<file path="config.mk">
export PLATFORM = asap7
export DESIGN_NAME = uart_tx_feeder
export DESIGN_NICKNAME = d
export VERILOG_FILES = /design/src/rtl/uart_tx_feeder_pkg.sv /design/src/rtl/uart_sync_fifo.sv /design/src/rtl/uart_tx_feeder.sv
export SDC_FILE = /design/constraint.sdc
export NUM_CORES = 1
export LEC_CHECK = 0
export ABC_CLOCK_PERIOD_IN_PS = 550
export BUFFER_PORTS_ARGS = -buffer_cell BUFx3_ASAP7_75t_R
export CORE_MARGIN = 3
export CORE_UTILIZATION = 50
export CORNER = TC
export CTS_BUF_LIST = BUFx4_ASAP7_75t_R
export CTS_CLUSTER_SIZE = 40
export DETAILED_ROUTE_END_ITERATION = 8
export PLACE_DENSITY_LB_ADDON = 0.2
export SYNTH_ARGS = -nofsm -noshare
export SYNTH_HDL_FRONTEND = slang
export SYNTH_HIERARCHICAL = 1
export SYNTH_MINIMUM_KEEP_SIZE = 0
export SYNTH_SLANG_ARGS = --single-unit
export TNS_END_PERCENT = 50
</file>
<file path="constraint.sdc">
# times in ps, capacitances in fF
create_clock -name clk -period 550 [get_ports clk]
set_clock_uncertainty 15 [all_clocks]
set_input_delay 27.5 -clock clk [delete_from_list [all_inputs] [get_ports clk]]
set_output_delay 27.5 -clock clk [all_outputs]
set_load 3 [all_outputs]
</file>
<file path="src/rtl/uart_tx_feeder_pkg.sv">
// Shared constants and FSM state type for the Uart8 transmit feeder.
// CLOCK_RATE/BAUD_RATE are the nominal 12 MHz / 9600 baud operating point.
package uart_tx_feeder_pkg;

  localparam int UART_DATA_W = 8;
  localparam int CLOCK_RATE  = 12_000_000;
  localparam int BAUD_RATE   = 9600;

  typedef enum logic [1:0] {
    ST_IDLE   = 2'd0,
    ST_LAUNCH = 2'd1,
    ST_DRAIN  = 2'd2
  } feeder_state_e;

endpackage

</file>
<file path="src/rtl/uart_sync_fifo.sv">
// Single-clock FIFO: storage, wrapping pointers and a registered occupancy count.
// empty/full are registered alongside the count so they settle with it.
module uart_sync_fifo #(
  parameter  int DEPTH  = 16,
  parameter  int WIDTH  = 8,
  localparam int ADDR_W = $clog2(DEPTH)
) (
  input  logic             clk,
  input  logic             reset,
  input  logic             push,
  input  logic             pop,
  input  logic [WIDTH-1:0] wdata,
  output logic [WIDTH-1:0] rdata,
  output logic [ADDR_W:0]  count,
  output logic             empty,
  output logic             full
);

  localparam logic [ADDR_W-1:0] PTR_ONE  = ADDR_W'(1);
  localparam logic [ADDR_W:0]   CNT_ONE  = (ADDR_W + 1)'(1);
  localparam logic [ADDR_W:0]   CNT_FULL = (ADDR_W + 1)'(DEPTH);

  logic [WIDTH-1:0]  mem_q [DEPTH];
  logic [ADDR_W-1:0] wr_ptr_q, rd_ptr_q;
  logic [ADDR_W:0]   count_q, count_d;
  logic              empty_q, full_q;
  logic              do_push, do_pop;

  assign do_push = push && !full_q;
  assign do_pop  = pop && !empty_q;

  // NOTE: count_d is assigned a default before the case so no latch is inferred.
  always_comb begin
    count_d = count_q;
    unique case ({do_push, do_pop})
      2'b10:   count_d = count_q + CNT_ONE;
      2'b01:   count_d = count_q - CNT_ONE;
      default: count_d = count_q;
    endcase
  end

  // NOTE: the storage array is deliberately not reset; only pointers and count are.
  always_ff @(posedge clk) begin
    if (do_push) mem_q[wr_ptr_q] <= wdata;
  end

  // NOTE: sequential state uses non-blocking assignments so all registers update together.
  always_ff @(posedge clk or posedge reset) begin
    if (reset) begin
      wr_ptr_q <= '0;
      rd_ptr_q <= '0;
      count_q  <= '0;
      empty_q  <= 1'b1;
      full_q   <= 1'b0;
    end else begin
      if (do_push) wr_ptr_q <= wr_ptr_q + PTR_ONE;
      if (do_pop)  rd_ptr_q <= rd_ptr_q + PTR_ONE;
      count_q <= count_d;
      empty_q <= (count_d == '0);
      full_q  <= (count_d == CNT_FULL);
    end
  end

  assign rdata = mem_q[rd_ptr_q];
  assign count = count_q;
  assign empty = empty_q;
  assign full  = full_q;

endmodule

</file>
<file path="src/rtl/uart_tx_feeder.sv">
// Byte FIFO plus launch FSM feeding Uart8 one frame at a time, paced by txBusy.
// Define UART_TX_FEEDER_LEVEL_EN to expose the registered occupancy on port 'level'.
module uart_tx_feeder
  import uart_tx_feeder_pkg::*;
#(
  parameter  int DEPTH  = 16,
  localparam int ADDR_W = $clog2(DEPTH)
) (
  input  logic                   clk,
  input  logic                   reset,
  input  logic [UART_DATA_W-1:0] wrData,
  input  logic                   wrValid,
  output logic                   wrReady,
  input  logic                   txEn,
  input  logic                   txBusy,
  output logic                   txStart,
  output logic [UART_DATA_W-1:0] txByte,
  output logic                   empty,
  output logic                   full
`ifdef UART_TX_FEEDER_LEVEL_EN
  ,
  output logic [ADDR_W:0]        level
`endif
);

  feeder_state_e          state_q;
  logic                   tx_start_q;
  logic [UART_DATA_W-1:0] tx_byte_q;
  logic [UART_DATA_W-1:0] fifo_head;
  logic [ADDR_W:0]        fifo_count;
  logic                   fifo_pop;

  // The byte leaves the queue only once Uart8 has taken it (txBusy seen in LAUNCH).
  assign fifo_pop = (state_q == ST_LAUNCH) && txBusy;

  uart_sync_fifo #(
    .DEPTH (DEPTH),
    .WIDTH (UART_DATA_W)
  ) u_fifo (
    .clk   (clk),
    .reset (reset),
    .push  (wrValid),
    .pop   (fifo_pop),
    .wdata (wrData),
    .rdata (fifo_head),
    .count (fifo_count),
    .empty (empty),
    .full  (full)
  );

  always_ff @(posedge clk or posedge reset) begin
    if (reset) begin
      state_q    <= ST_IDLE;
      tx_start_q <= 1'b0;
      tx_byte_q  <= '0;
    end else begin
      unique case (state_q)
        ST_IDLE: begin
          if ((fifo_count != '0) && txEn && !txBusy) begin
            state_q    <= ST_LAUNCH;
            tx_start_q <= 1'b1;
            tx_byte_q  <= fifo_head;
          end
        end
        ST_LAUNCH: begin
          if (txBusy) begin
            state_q    <= ST_DRAIN;
            tx_start_q <= 1'b0;
          end else if (!txEn) begin
            state_q    <= ST_IDLE;
            tx_start_q <= 1'b0;
          end
        end
        ST_DRAIN: begin
          // Wait out the whole frame, even if txEn drops, before relaunching.
          if (!txBusy) state_q <= ST_IDLE;
        end
        default: begin
          state_q    <= ST_IDLE;
          tx_start_q <= 1'b0;
        end
      endcase
    end
  end

  assign wrReady = !full;
  assign txStart = tx_start_q;
  assign txByte  = tx_byte_q;

`ifdef UART_TX_FEEDER_LEVEL_EN
  assign level = fifo_count;
`endif

endmodule

</file>
==> results of run 1 <==
## power groups by stage
stage | registers [mW] | clock network, mW | logic (mW)
after floorplan | 0.731 | 0 | 0.758
after global placement | 0.754 | 0 | 0.786
after detailed placement | 0.756 | 0 | 0.792
after CTS | 0.741 | 0.196 | 0.799
after global routing | 0.751 | 0.205 | 0.840
final | 0.741 | 0.194 | 0.801
## state kept, by name, summed over array words and instances (netlist names)
name / count
u_fifo/mem_q: 128
txByte: 8
u_fifo/count: 5
u_fifo/rd_ptr_q: 4
u_fifo/wr_ptr_q: 4
state_q: 2
txStart: 1
u_fifo/empty: 1
u_fifo/full: 1
## kinds of logic after synthesis
family	synth area share
AOI/OAI and AO/OA	0.231
xor gates and xnor gates	0.0148
adders and majority gates	0.00188
buffers and inverters	0.0993
DFF	0.434
other	0.000805
and+or+nand+nor	0.218
## metrics by stage
step | util | setup slack [ps] | hold slack, ps
2_1_floorplan | - | 149 | 14.1
3_5_place_dp | 0.517 | 127 | 36.4
4_1_cts | 0.540 | 121 | 0.902
3_3_place_gp | 0.517 | 135 | 35.3
6_report | 0.540 | 118 | 6.92
5_1_grt | 0.540 | 110 | 1.06
## routing by layer
| metal | up-vias | track usage | routed length (µm) |
|---|---|---|---|
| M4 | 45 | 0.0149 | 161 |
| M6 | 0 | 0 | 0 |
| M3 | 345 | 0.117 | 1030 |
| M5 | 0 | 0.0136 | 55 |
| M7 | - | 0 | 0 |
| M2 | 3860 | 0.136 | 844 |
| M1 | 2777 | - | - |
## repair_timing
item,4_1_cts,5_1_grt
gates resized for setup,0,0
hold buffers,26,1
endpoints found under the hold margin,159,1
setup buffers,0,0
endpoints found under the setup margin,0,0
## worst register-to-register path: stages, from the launching register on
cell and delay [ps]:
DFFASRHQNx1 83, INVx1 21, AND3x1 37, AND2x2 36
AND2x2 26, FAx1 36, INVx1 25, AND5x1 43
AO21x1 20, XNOR2x2 40, INVx3 10, AND3x4 24
## how the worst max path moves through the flow
stage | start | end | slack, ps | cells after the start
floorplan | state_q[0] | u_fifo/full | 149 | 11
global placement | state_q[0] | u_fifo/full | 135 | 11
detailed placement | state_q[0] | u_fifo/full | 127 | 11
CTS | state_q[0] | u_fifo/full | 121 | 11
global route | state_q[0] | u_fifo/full | 110 | 11
finish | state_q[0] | u_fifo/full | 118 | 11
## placed cells by master, fill, tap and decap left out, types with 2 or more instances in the layout
cell         netlist  layout
AO21x1            75      75
INVx5              0       2
INVx4              0       3
XNOR2x2            8       8
INVx3              1       5
AOI21x1            2       2
DFFHQNx1         128     128
NAND2x1          127     127
AND2x2            12      12
INVx1             92      93
OA211x2           64      64
NOR2x1            50      50
AND3x1            14      14
XOR2x2             2       2
OR2x2             11      11
BUFx2             25      27
BUFx3             20      26
INVx2              3       5
OR5x1              2       2
AND5x2             2       2
OA21x2            91      91
TIEHIx1            2      26
OR3x1             15      15
DFFASRHQNx1       26      26
BUFx4              0      20
NAND2x2            4       4
AND4x1             4       4
OR4x1              9       9
OA33x2             8       8
## final cells by class
class / instances / area [µm²]
Timing Repair Buffer: 53 / 4.24
Clock buffer: 20 / 2.04
Tap cell: 106 / 3.09
Inverter: 96 / 4.27
Fill cell: 1093 / 96.7
Clock inverter: 12 / 0.919
Tie cell: 26 / 1.14
Multi-Input combinational cell: 511 / 50.6
Sequential cell: 154 / 47.2
==> reports/results.tsv, run 1 <==
metric	value	unit
drc	0	
port_buffers	24	
start_util	0.517	
max-slew-margin-rel	0.0806	
crit_chain	INVx1 -> AND3x1 -> AND2x2 -> AND2x2 -> FAx1 -> INVx1 -> AND5x1 -> AO21x1 -> XNOR2x2 -> INVx3 -> AND3x4	
synth_top_area_cell	DFFHQNx1	
synth_cells	826	
cts_root_buffer	BUFx4	
finalNonFillerCells	978	
worstHoldPathCells	5	
cts_buffers	17	
synth.top_cell.area_share	0.343	
synth.distinct_cells	40	
wl	2.09	mm
endpoint_kind	register	
die_area	430	µm²
die_w	20.7	µm
p_seq_frac	0.427	
reg2reg_slack	118	ps
worst_hold_path_type	input port to register	
synth.most_common_cell	DFFHQNx1	
place_hpwl	1.38	mm
die_h	20.7	µm
synth_area_leaders	DFFHQNx1, NAND2x1, DFFASRHQNx1, OA21x2, OA211x2	
synth_area	109	µm²
reg2reg_depth	11	
critPathMaxStageDelay	83	ps
drtIter0Drc	161	
area.growth.synth_to_final	4.44	%
worstPathRequired	595	ps
pwr-share-clk	0.112	
grt_max_degree	83	
timing.fmax	2320	MHz
yosys_most_used_dff	DFFHQNx1	
tritoncts	built	
post_dp_cell_area	109	µm²
grt_usage	0.0582	
hold_start	txBusy	
detail_route.wl_per_cell	2.13	µm
period_needed	432	ps
fin_nets	873	
grt_pass1_wl	3.27	mm
setup_tns	0	ps
h-tree-depth	4	
crit_fanout	7	
grt_pass1_vias	6404	
peakVddDrop	5.03	mV
drv_slew	0	
tightest_slew	294	ps
swShare	0.351	
vias	7027	
insertion_delay	76	ps
ioPinCount	25	
holdPathEnd	state_q[1]	
clockBufferDepth	2	
worstPathArrival	476	ps
rsz0062_at_grt	no	
core_area	210	µm²
core.rowCount	53	
p_comb_frac	0.461	
async_reset_ff_frac	0.169	
ant_nets	0	
r2r-start	state_q[0]	
status	complete, no violations	
syn_area_per_cell	0.132	µm²
ys_seq_area_frac	0.434	
critPathSlowestCell	DFFASRHQNx1	
r2r_end	u_fifo/full	
finalPower	1.74	mW
p_int	1.13	mW
design_area	114	µm²
cts_sinks	154	
crit_family	simple AND/OR/NAND/NOR gates	
p_sw	0.609	mW
path_buf_inv	3	
diodes	0	
place_inst	919	
synth_commonest_cells	DFFHQNx1, NAND2x1, INVx1	
vias_per_cell	7.19	
p_leak	85.5	nW
synth_warnings	33	
overflow	0	
power_density	15300	nW/µm²
hold_violations	0	
finalCritPeriodShare	0.785	
synth_seq_cells	154	
globalplace.congestion	0.556	
first_pass_iters	4	
clkTransAtPathRegs	25	ps
path_class	register to register	
max_cap_viol_count	0	
drive_gt1_frac	0.339	
setup_violations	0	
start_kind	register	
Power figures use the tool's default switching activity.
==> run 2, diff against run 1 <==
- ABC_CLOCK_PERIOD_IN_PS: 550 -> 450
- clock period: 550 -> 450 ps (I/O delays scaled with it)
==> run 2 against run 1 <==
  * Setup slack got worse by 82 ps
  * Combinational power rose by 22%
  * Clock power rose by 21%
  * Largest power group unchanged
  * Die area did not move
  * Maximum frequency rose by 4.5%
  * Highest routed layer unchanged
  * Sequential share of layout area fell by 0.20 points
  * Clock-buffer cell count fell by 1
  * Wire length rose by 2.4%
==> reports/results.tsv, run 2 (same netlist as run 1, synthesis figures left out) <==
metric	value	unit	change
worstPathRequired	493	ps	was 595 ps
endpoint_kind	register		unchanged
die_h	20.7	µm	unchanged
wl	2.14	mm	was 2.09 mm
clkTransAtPathRegs	28	ps	was 25 ps
design_area	114	µm²	about the same
drc	0		unchanged
final_common_cell	DFFHQNx1		unchanged
max-slew-margin-rel	0.452		was 0.0806
post_dp_cell_area	109	µm²	about the same
fin_nets	879		was 873
cts_sinks	154		unchanged
peakVddDrop	4.88	mV	was 5.03 mV
grt_pass1_wl	3.36	mm	was 3.27 mm
crit_chain	INVx1 -> AND3x1 -> AND2x2 -> AND2x2 -> FAx1 -> INVx1 -> AND5x1 -> AO21x1 -> XNOR2x2 -> INVx3 -> AND3x4		unchanged
ioPinCount	25		unchanged
clockBufferDepth	2		unchanged
grt_max_degree	83		unchanged
hold_violations	0		unchanged
setup_tns	0	ps	unchanged
grt_pass1_vias	6489		was 6404
rsz0062_at_grt	no		unchanged
path_buf_inv	3		unchanged
drtIter0Drc	237		was 161
vias	7153		was 7027
insertion_delay	77	ps	was 76 ps
drv_slew	0		unchanged
path_class	register to register		unchanged
start_kind	register		unchanged
detail_route.wl_per_cell	2.17	µm	was 2.13 µm
overflow	0		unchanged
drive_gt1_frac	0.345		was 0.339
worstPathArrival	456	ps	was 476 ps
power_density	18600	nW/µm²	was 15300 nW/µm²
grt_usage	0.0594		was 0.0582
core.rowCount	53		unchanged
crit_fanout	7		unchanged
layout_common_cells	DFFHQNx1, NAND2x1, INVx1		unchanged
area.growth.synth_to_final	4.95	%	was 4.44%
max_cap_viol_count	0		unchanged
globalplace.congestion	0.553		was 0.556
die_area	430	µm²	unchanged
core_area	210	µm²	unchanged
place_hpwl	1.43	mm	was 1.38 mm
start_util	0.517		unchanged
worst_hold_path_type	input port to async pin		was input port to register
cts_buffers	17		unchanged
ant_nets	0		unchanged
crit_family	simple AND/OR/NAND/NOR gates		unchanged
h-tree-depth	4		unchanged
fillers	1099		was 1093
critPathSlowestCell	DFFASRHQNx1		unchanged
tritoncts	built		unchanged
period_needed	413	ps	was 432 ps
cts_root_buffer	BUFx4		unchanged
critPathMaxStageDelay	83	ps	about the same
diodes	0		unchanged
status	complete, no violations		unchanged
largest_register	u_fifo/mem_q		unchanged
vias_per_cell	7.27		was 7.19
tightest_slew	175	ps	was 294 ps
die_w	20.7	µm	unchanged
largest_reg_flops	128		unchanged
p_leak	86.2	nW	was 85.5 nW
setup_violations	0		unchanged
timing.fmax	2420	MHz	was 2320 MHz
first_pass_iters	3		was 4
port_buffers	24		unchanged
finalCritPeriodShare	0.919		was 0.785
[run 2: cell types whose count changed in the layout (fill, tap and decap cells not counted), sizes merged]
cell / previous run / this run
BUF: 73 / 78
INV: 108 / 109
[run 2: cell type report]
class	instances	area, µm²	share of cell area
multi-input cells	511	50.6	0.444
flip-flops and latches	154	47.2	0.414
repair buffers	59	4.83	0.0423
inverters	96	4.27	0.0375
well taps	106	3.09	0.0271
clock buffers	19	1.94	0.0170
tie cells	26	1.14	0.00997
clock inverters	13	0.991	0.00869
[run 2: tightest hold or removal path: cells and delay by family]
family / cells / cell delay [ps]
buffers and inverters: 6 / 108
[run 2: where the power goes]
part / total (mW) / internal, mW / switching [mW]
Clock: 0.235 / 0.0868 / 0.148
Sequential: 0.910 / 0.754 / 0.156
Combinational: 0.979 / 0.533 / 0.446
Total: 2.12 / 1.37 / 0.750
[run 2: through the flow]
| step | hold slack (ps) | instances | total power, mW | setup WS, ps | utilization |
|---|---|---|---|---|---|
| 2_1_floorplan | 9.10 | 850 | 1.82 | 49.0 | - |
| 3_3_place_gp | 29.9 | 921 | 1.88 | 54.6 | 0.518 |
| 3_5_place_dp | 32.4 | 921 | 1.90 | 46.8 | 0.518 |
| 4_1_cts | 0.125 | 982 | 2.12 | 39.1 | 0.542 |
| 5_1_grt | 1.43 | 984 | 2.20 | 27.0 | 0.543 |
| 6_report | 4.07 | 984 | 2.12 | 36.6 | 0.543 |
[run 2: layer usage]
layer  track usage  routed length, µm
M2           0.138                828
M3           0.118               1050
M4          0.0172                207
M5          0.0137                 53
M6               0                  0
M7               0                  0
[run 2: final timing paths]
path	start	endpoint	slack [ps]	depth (start not counted)
worst min-delay path	reset	state_q[1]	4	6
worst max register to register	state_q[0]	u_fifo/full	37	11
worst min register to register	u_fifo/mem_q[15][2]	u_fifo/mem_q[15][2]	50	2
min in group clk	wrData[3]	u_fifo/mem_q[9][3]	13	4
worst max-delay path	state_q[0]	u_fifo/full	37	11
max in group asynchronous	reset	u_fifo/empty	340	5
[run 2: repair_timing]
item	CTS	global route
setup endpoints to repair	0	0
hold endpoints to repair	164	2
gates resized for setup	0	0
setup buffers	0	0
hold buffers	29	2
==> run 3, diff against run 2 <==
- CTS_BUF_LIST: BUFx4_ASAP7_75t_R -> BUFx16f_ASAP7_75t_R
==> run 3 against run 2 <==
  * Clock power grew 120%
  * Non-clock buffer count shrank 16
  * Worst hold slack got worse by 1.6 ps
  * Sequential power up 1%
  * Total power rose by 13%
  * Combinational power hardly changed
  * Sequential cell count is the same
  * Cell area grew 3.0%
  * Setup slack improved by 2.8 ps
  * Maximum frequency rose by 0.68%
  * Largest cell class unchanged
  * Sequential share of layout area is 1.2 points lower
==> reports/results.tsv, run 3 (same netlist as run 1, synthesis figures left out) <==
metric	value	unit	change
grt_pass1_wl	3.37	mm	was 3.36 mm
p_leak	93.2	nW	was 86.2 nW
grt_max_degree	83		unchanged
place_hpwl	1.43	mm	unchanged
place_inst	921		unchanged
die_h	20.7	µm	unchanged
crit_chain	INVx1 -> AND3x1 -> AND2x2 -> AND2x2 -> FAx1 -> INVx1 -> AND5x1 -> AO21x1 -> XNOR2x2 -> INVx3 -> AND3x4		unchanged
status	complete, no violations		unchanged
drv_slew	0		unchanged
worst_hold_path_type	input port to async pin		unchanged
max-slew-margin-rel	0.454		was 0.452
cts_sinks	154		unchanged
r2r_end	u_fifo/full		unchanged
timing.fmax	2440	MHz	was 2420 MHz
worstPathRequired	474	ps	was 493 ps
finalHoldWorstSlack	2.44	ps	was 4.07 ps
wl	2.15	mm	was 2.14 mm
cts_root_buffer	BUFx16f		was BUFx4
multi_input_area	50.6	µm²	unchanged
insertion_delay	60	ps	was 77 ps
routed-wl-m3	1.06	mm	was 1.05 mm
setup_violations	0		unchanged
critPathSlowestCell	DFFASRHQNx1		unchanged
start_kind	register		unchanged
endpoint_kind	register		unchanged
postCtsSetupBuffers	0		unchanged
pwr-share-clk	0.211		was 0.111
globalplace.congestion	0.553		unchanged
finalNonFillerCells	968		was 984
crit_fanout	7		unchanged
drtIter0Drc	232		was 237
drive_gt1_frac	0.331		was 0.345
p_int	1.62	mW	was 1.37 mW
reg2reg_depth	11		unchanged
critPathMaxStageDelay	78	ps	was 83 ps
p_sw	0.783	mW	was 0.750 mW
route.m4.wl	171	µm	was 207 µm
core.rowCount	53		unchanged
rsz0062_at_grt	no		unchanged
largest_register	u_fifo/mem_q		unchanged
first_pass_iters	4		was 3
register_area	47.2	µm²	unchanged
drc	0		unchanged
r2r-start	state_q[0]		unchanged
core_area	210	µm²	unchanged
path_class	register to register		unchanged
setup_tns	0	ps	unchanged
port_buffers	24		unchanged
peakVddDrop	5.77	mV	was 4.88 mV
vias_per_cell	7.26		was 7.27
largest_reg_flops	128		unchanged
crit_family	simple AND/OR/NAND/NOR gates		unchanged
finalCritPeriodShare	0.912		was 0.919
overflow	0		unchanged
final_common_cell	DFFHQNx1		unchanged
detail_route.wl_per_cell	2.22	µm	was 2.17 µm
area.growth.synth_to_final	8.05	%	was 4.95%
p_seq_frac	0.382		was 0.428
path_buf_inv	3		unchanged
cts_buffers	17		unchanged
clkTransAtPathRegs	13	ps	was 28 ps
postCtsHoldBufs	15		was 29
ioPinCount	25		unchanged
worstPathArrival	435	ps	was 456 ps
tritoncts	built		unchanged
grt_pass1_vias	6474		was 6489
cts_resized	0		unchanged
hold_violations	0		unchanged
ant_nets	0		unchanged
wl_m2	859	µm	was 828 µm
fillers	1085		was 1099
period_needed	411	ps	was 413 ps
vias	7031		was 7153
start_util	0.517		unchanged
h-tree-depth	4		unchanged
power_density	20500	nW/µm²	was 18600 nW/µm²
tightest_slew	175	ps	about the same
diodes	0		unchanged
max_cap_viol_count	0		unchanged
fin_nets	863		was 879
reg2reg_slack	39	ps	was 37 ps
p_comb_frac	0.407		was 0.461
clockBufferDepth	2		unchanged
die_w	20.7	µm	unchanged
swShare	0.326		was 0.353
layout_common_cells	DFFHQNx1, NAND2x1, INVx1		unchanged
grt_usage	0.0599		was 0.0594
die_area	430	µm²	unchanged
==> run 3: cell types whose count changed in the layout (fill, tap and decap cells not counted) <==
| cell | change |
|---|---|
| BUFx4 | -19 |
| INVx1 | +2 |
| BUFx16f | +21 |
| BUFx2 | -16 |
| INVx4 | -4 |
==> run 3: routing by layer <==
| layer | vias to the layer above | global-route usage | share of wire |
|---|---|---|---|
| M1 | 2757 | - | - |
| M6 | 0 | 0 | 0 |
| M4 | 48 | 0.0161 | 0.079 |
| M7 | - | 0 | 0 |
| M2 | 3884 | 0.139 | 0.40 |
| M5 | 0 | 0.0155 | 0.026 |
| M3 | 342 | 0.120 | 0.49 |
==> run 3: how the worst max path moves through the flow <==
stage | slack (ps) | start | depth (start not counted) | to
finish | 39 | state_q[0] | 11 | u_fifo/full
global route | 28 | state_q[0] | 11 | u_fifo/full
CTS | 41 | state_q[0] | 11 | u_fifo/full
detailed placement | 47 | state_q[0] | 11 | u_fifo/full
global placement | 55 | state_q[0] | 11 | u_fifo/full
floorplan | 49 | state_q[0] | 11 | u_fifo/full
==> run 3: layout make-up <==
| cell class | instances | area share |
|---|---|---|
| clock buffer | 21 | 0.0574 |
| clock inverter | 11 | 0.00621 |
| inverter | 96 | 0.0364 |
| multi-input combinational | 511 | 0.431 |
| sequential | 154 | 0.402 |
| tap | 106 | 0.0263 |
| tie | 26 | 0.00968 |
| timing repair buffer | 43 | 0.0312 |
==> run 3: tightest hold or removal path, cell delays in order <==
cell   delay, ps
BUFx2         15
BUFx3         16
BUFx2         18
INVx1         40
==> run 3: through the flow <==
stage                      util  setup WS (ps)  power [mW]  cell area, µm²
after floorplan               -           49.0        1.82             110
after global placement    0.518           54.6        1.88             109
after detailed placement  0.518           46.8        1.90             109
after CTS                 0.559           40.6        2.41             117
after global routing      0.559           28.2        2.48             117
final                     0.559           39.4        2.40             117
==> run 3: power groups by stage <==
stage               logic (mW)  clock network [mW]  registers (mW)
global route              1.02               0.523           0.930
global placement         0.960                   0           0.924
floorplan                0.926                   0           0.893
CTS                      0.978               0.509           0.918
finish                   0.977               0.506           0.919
detailed placement       0.970                   0           0.927
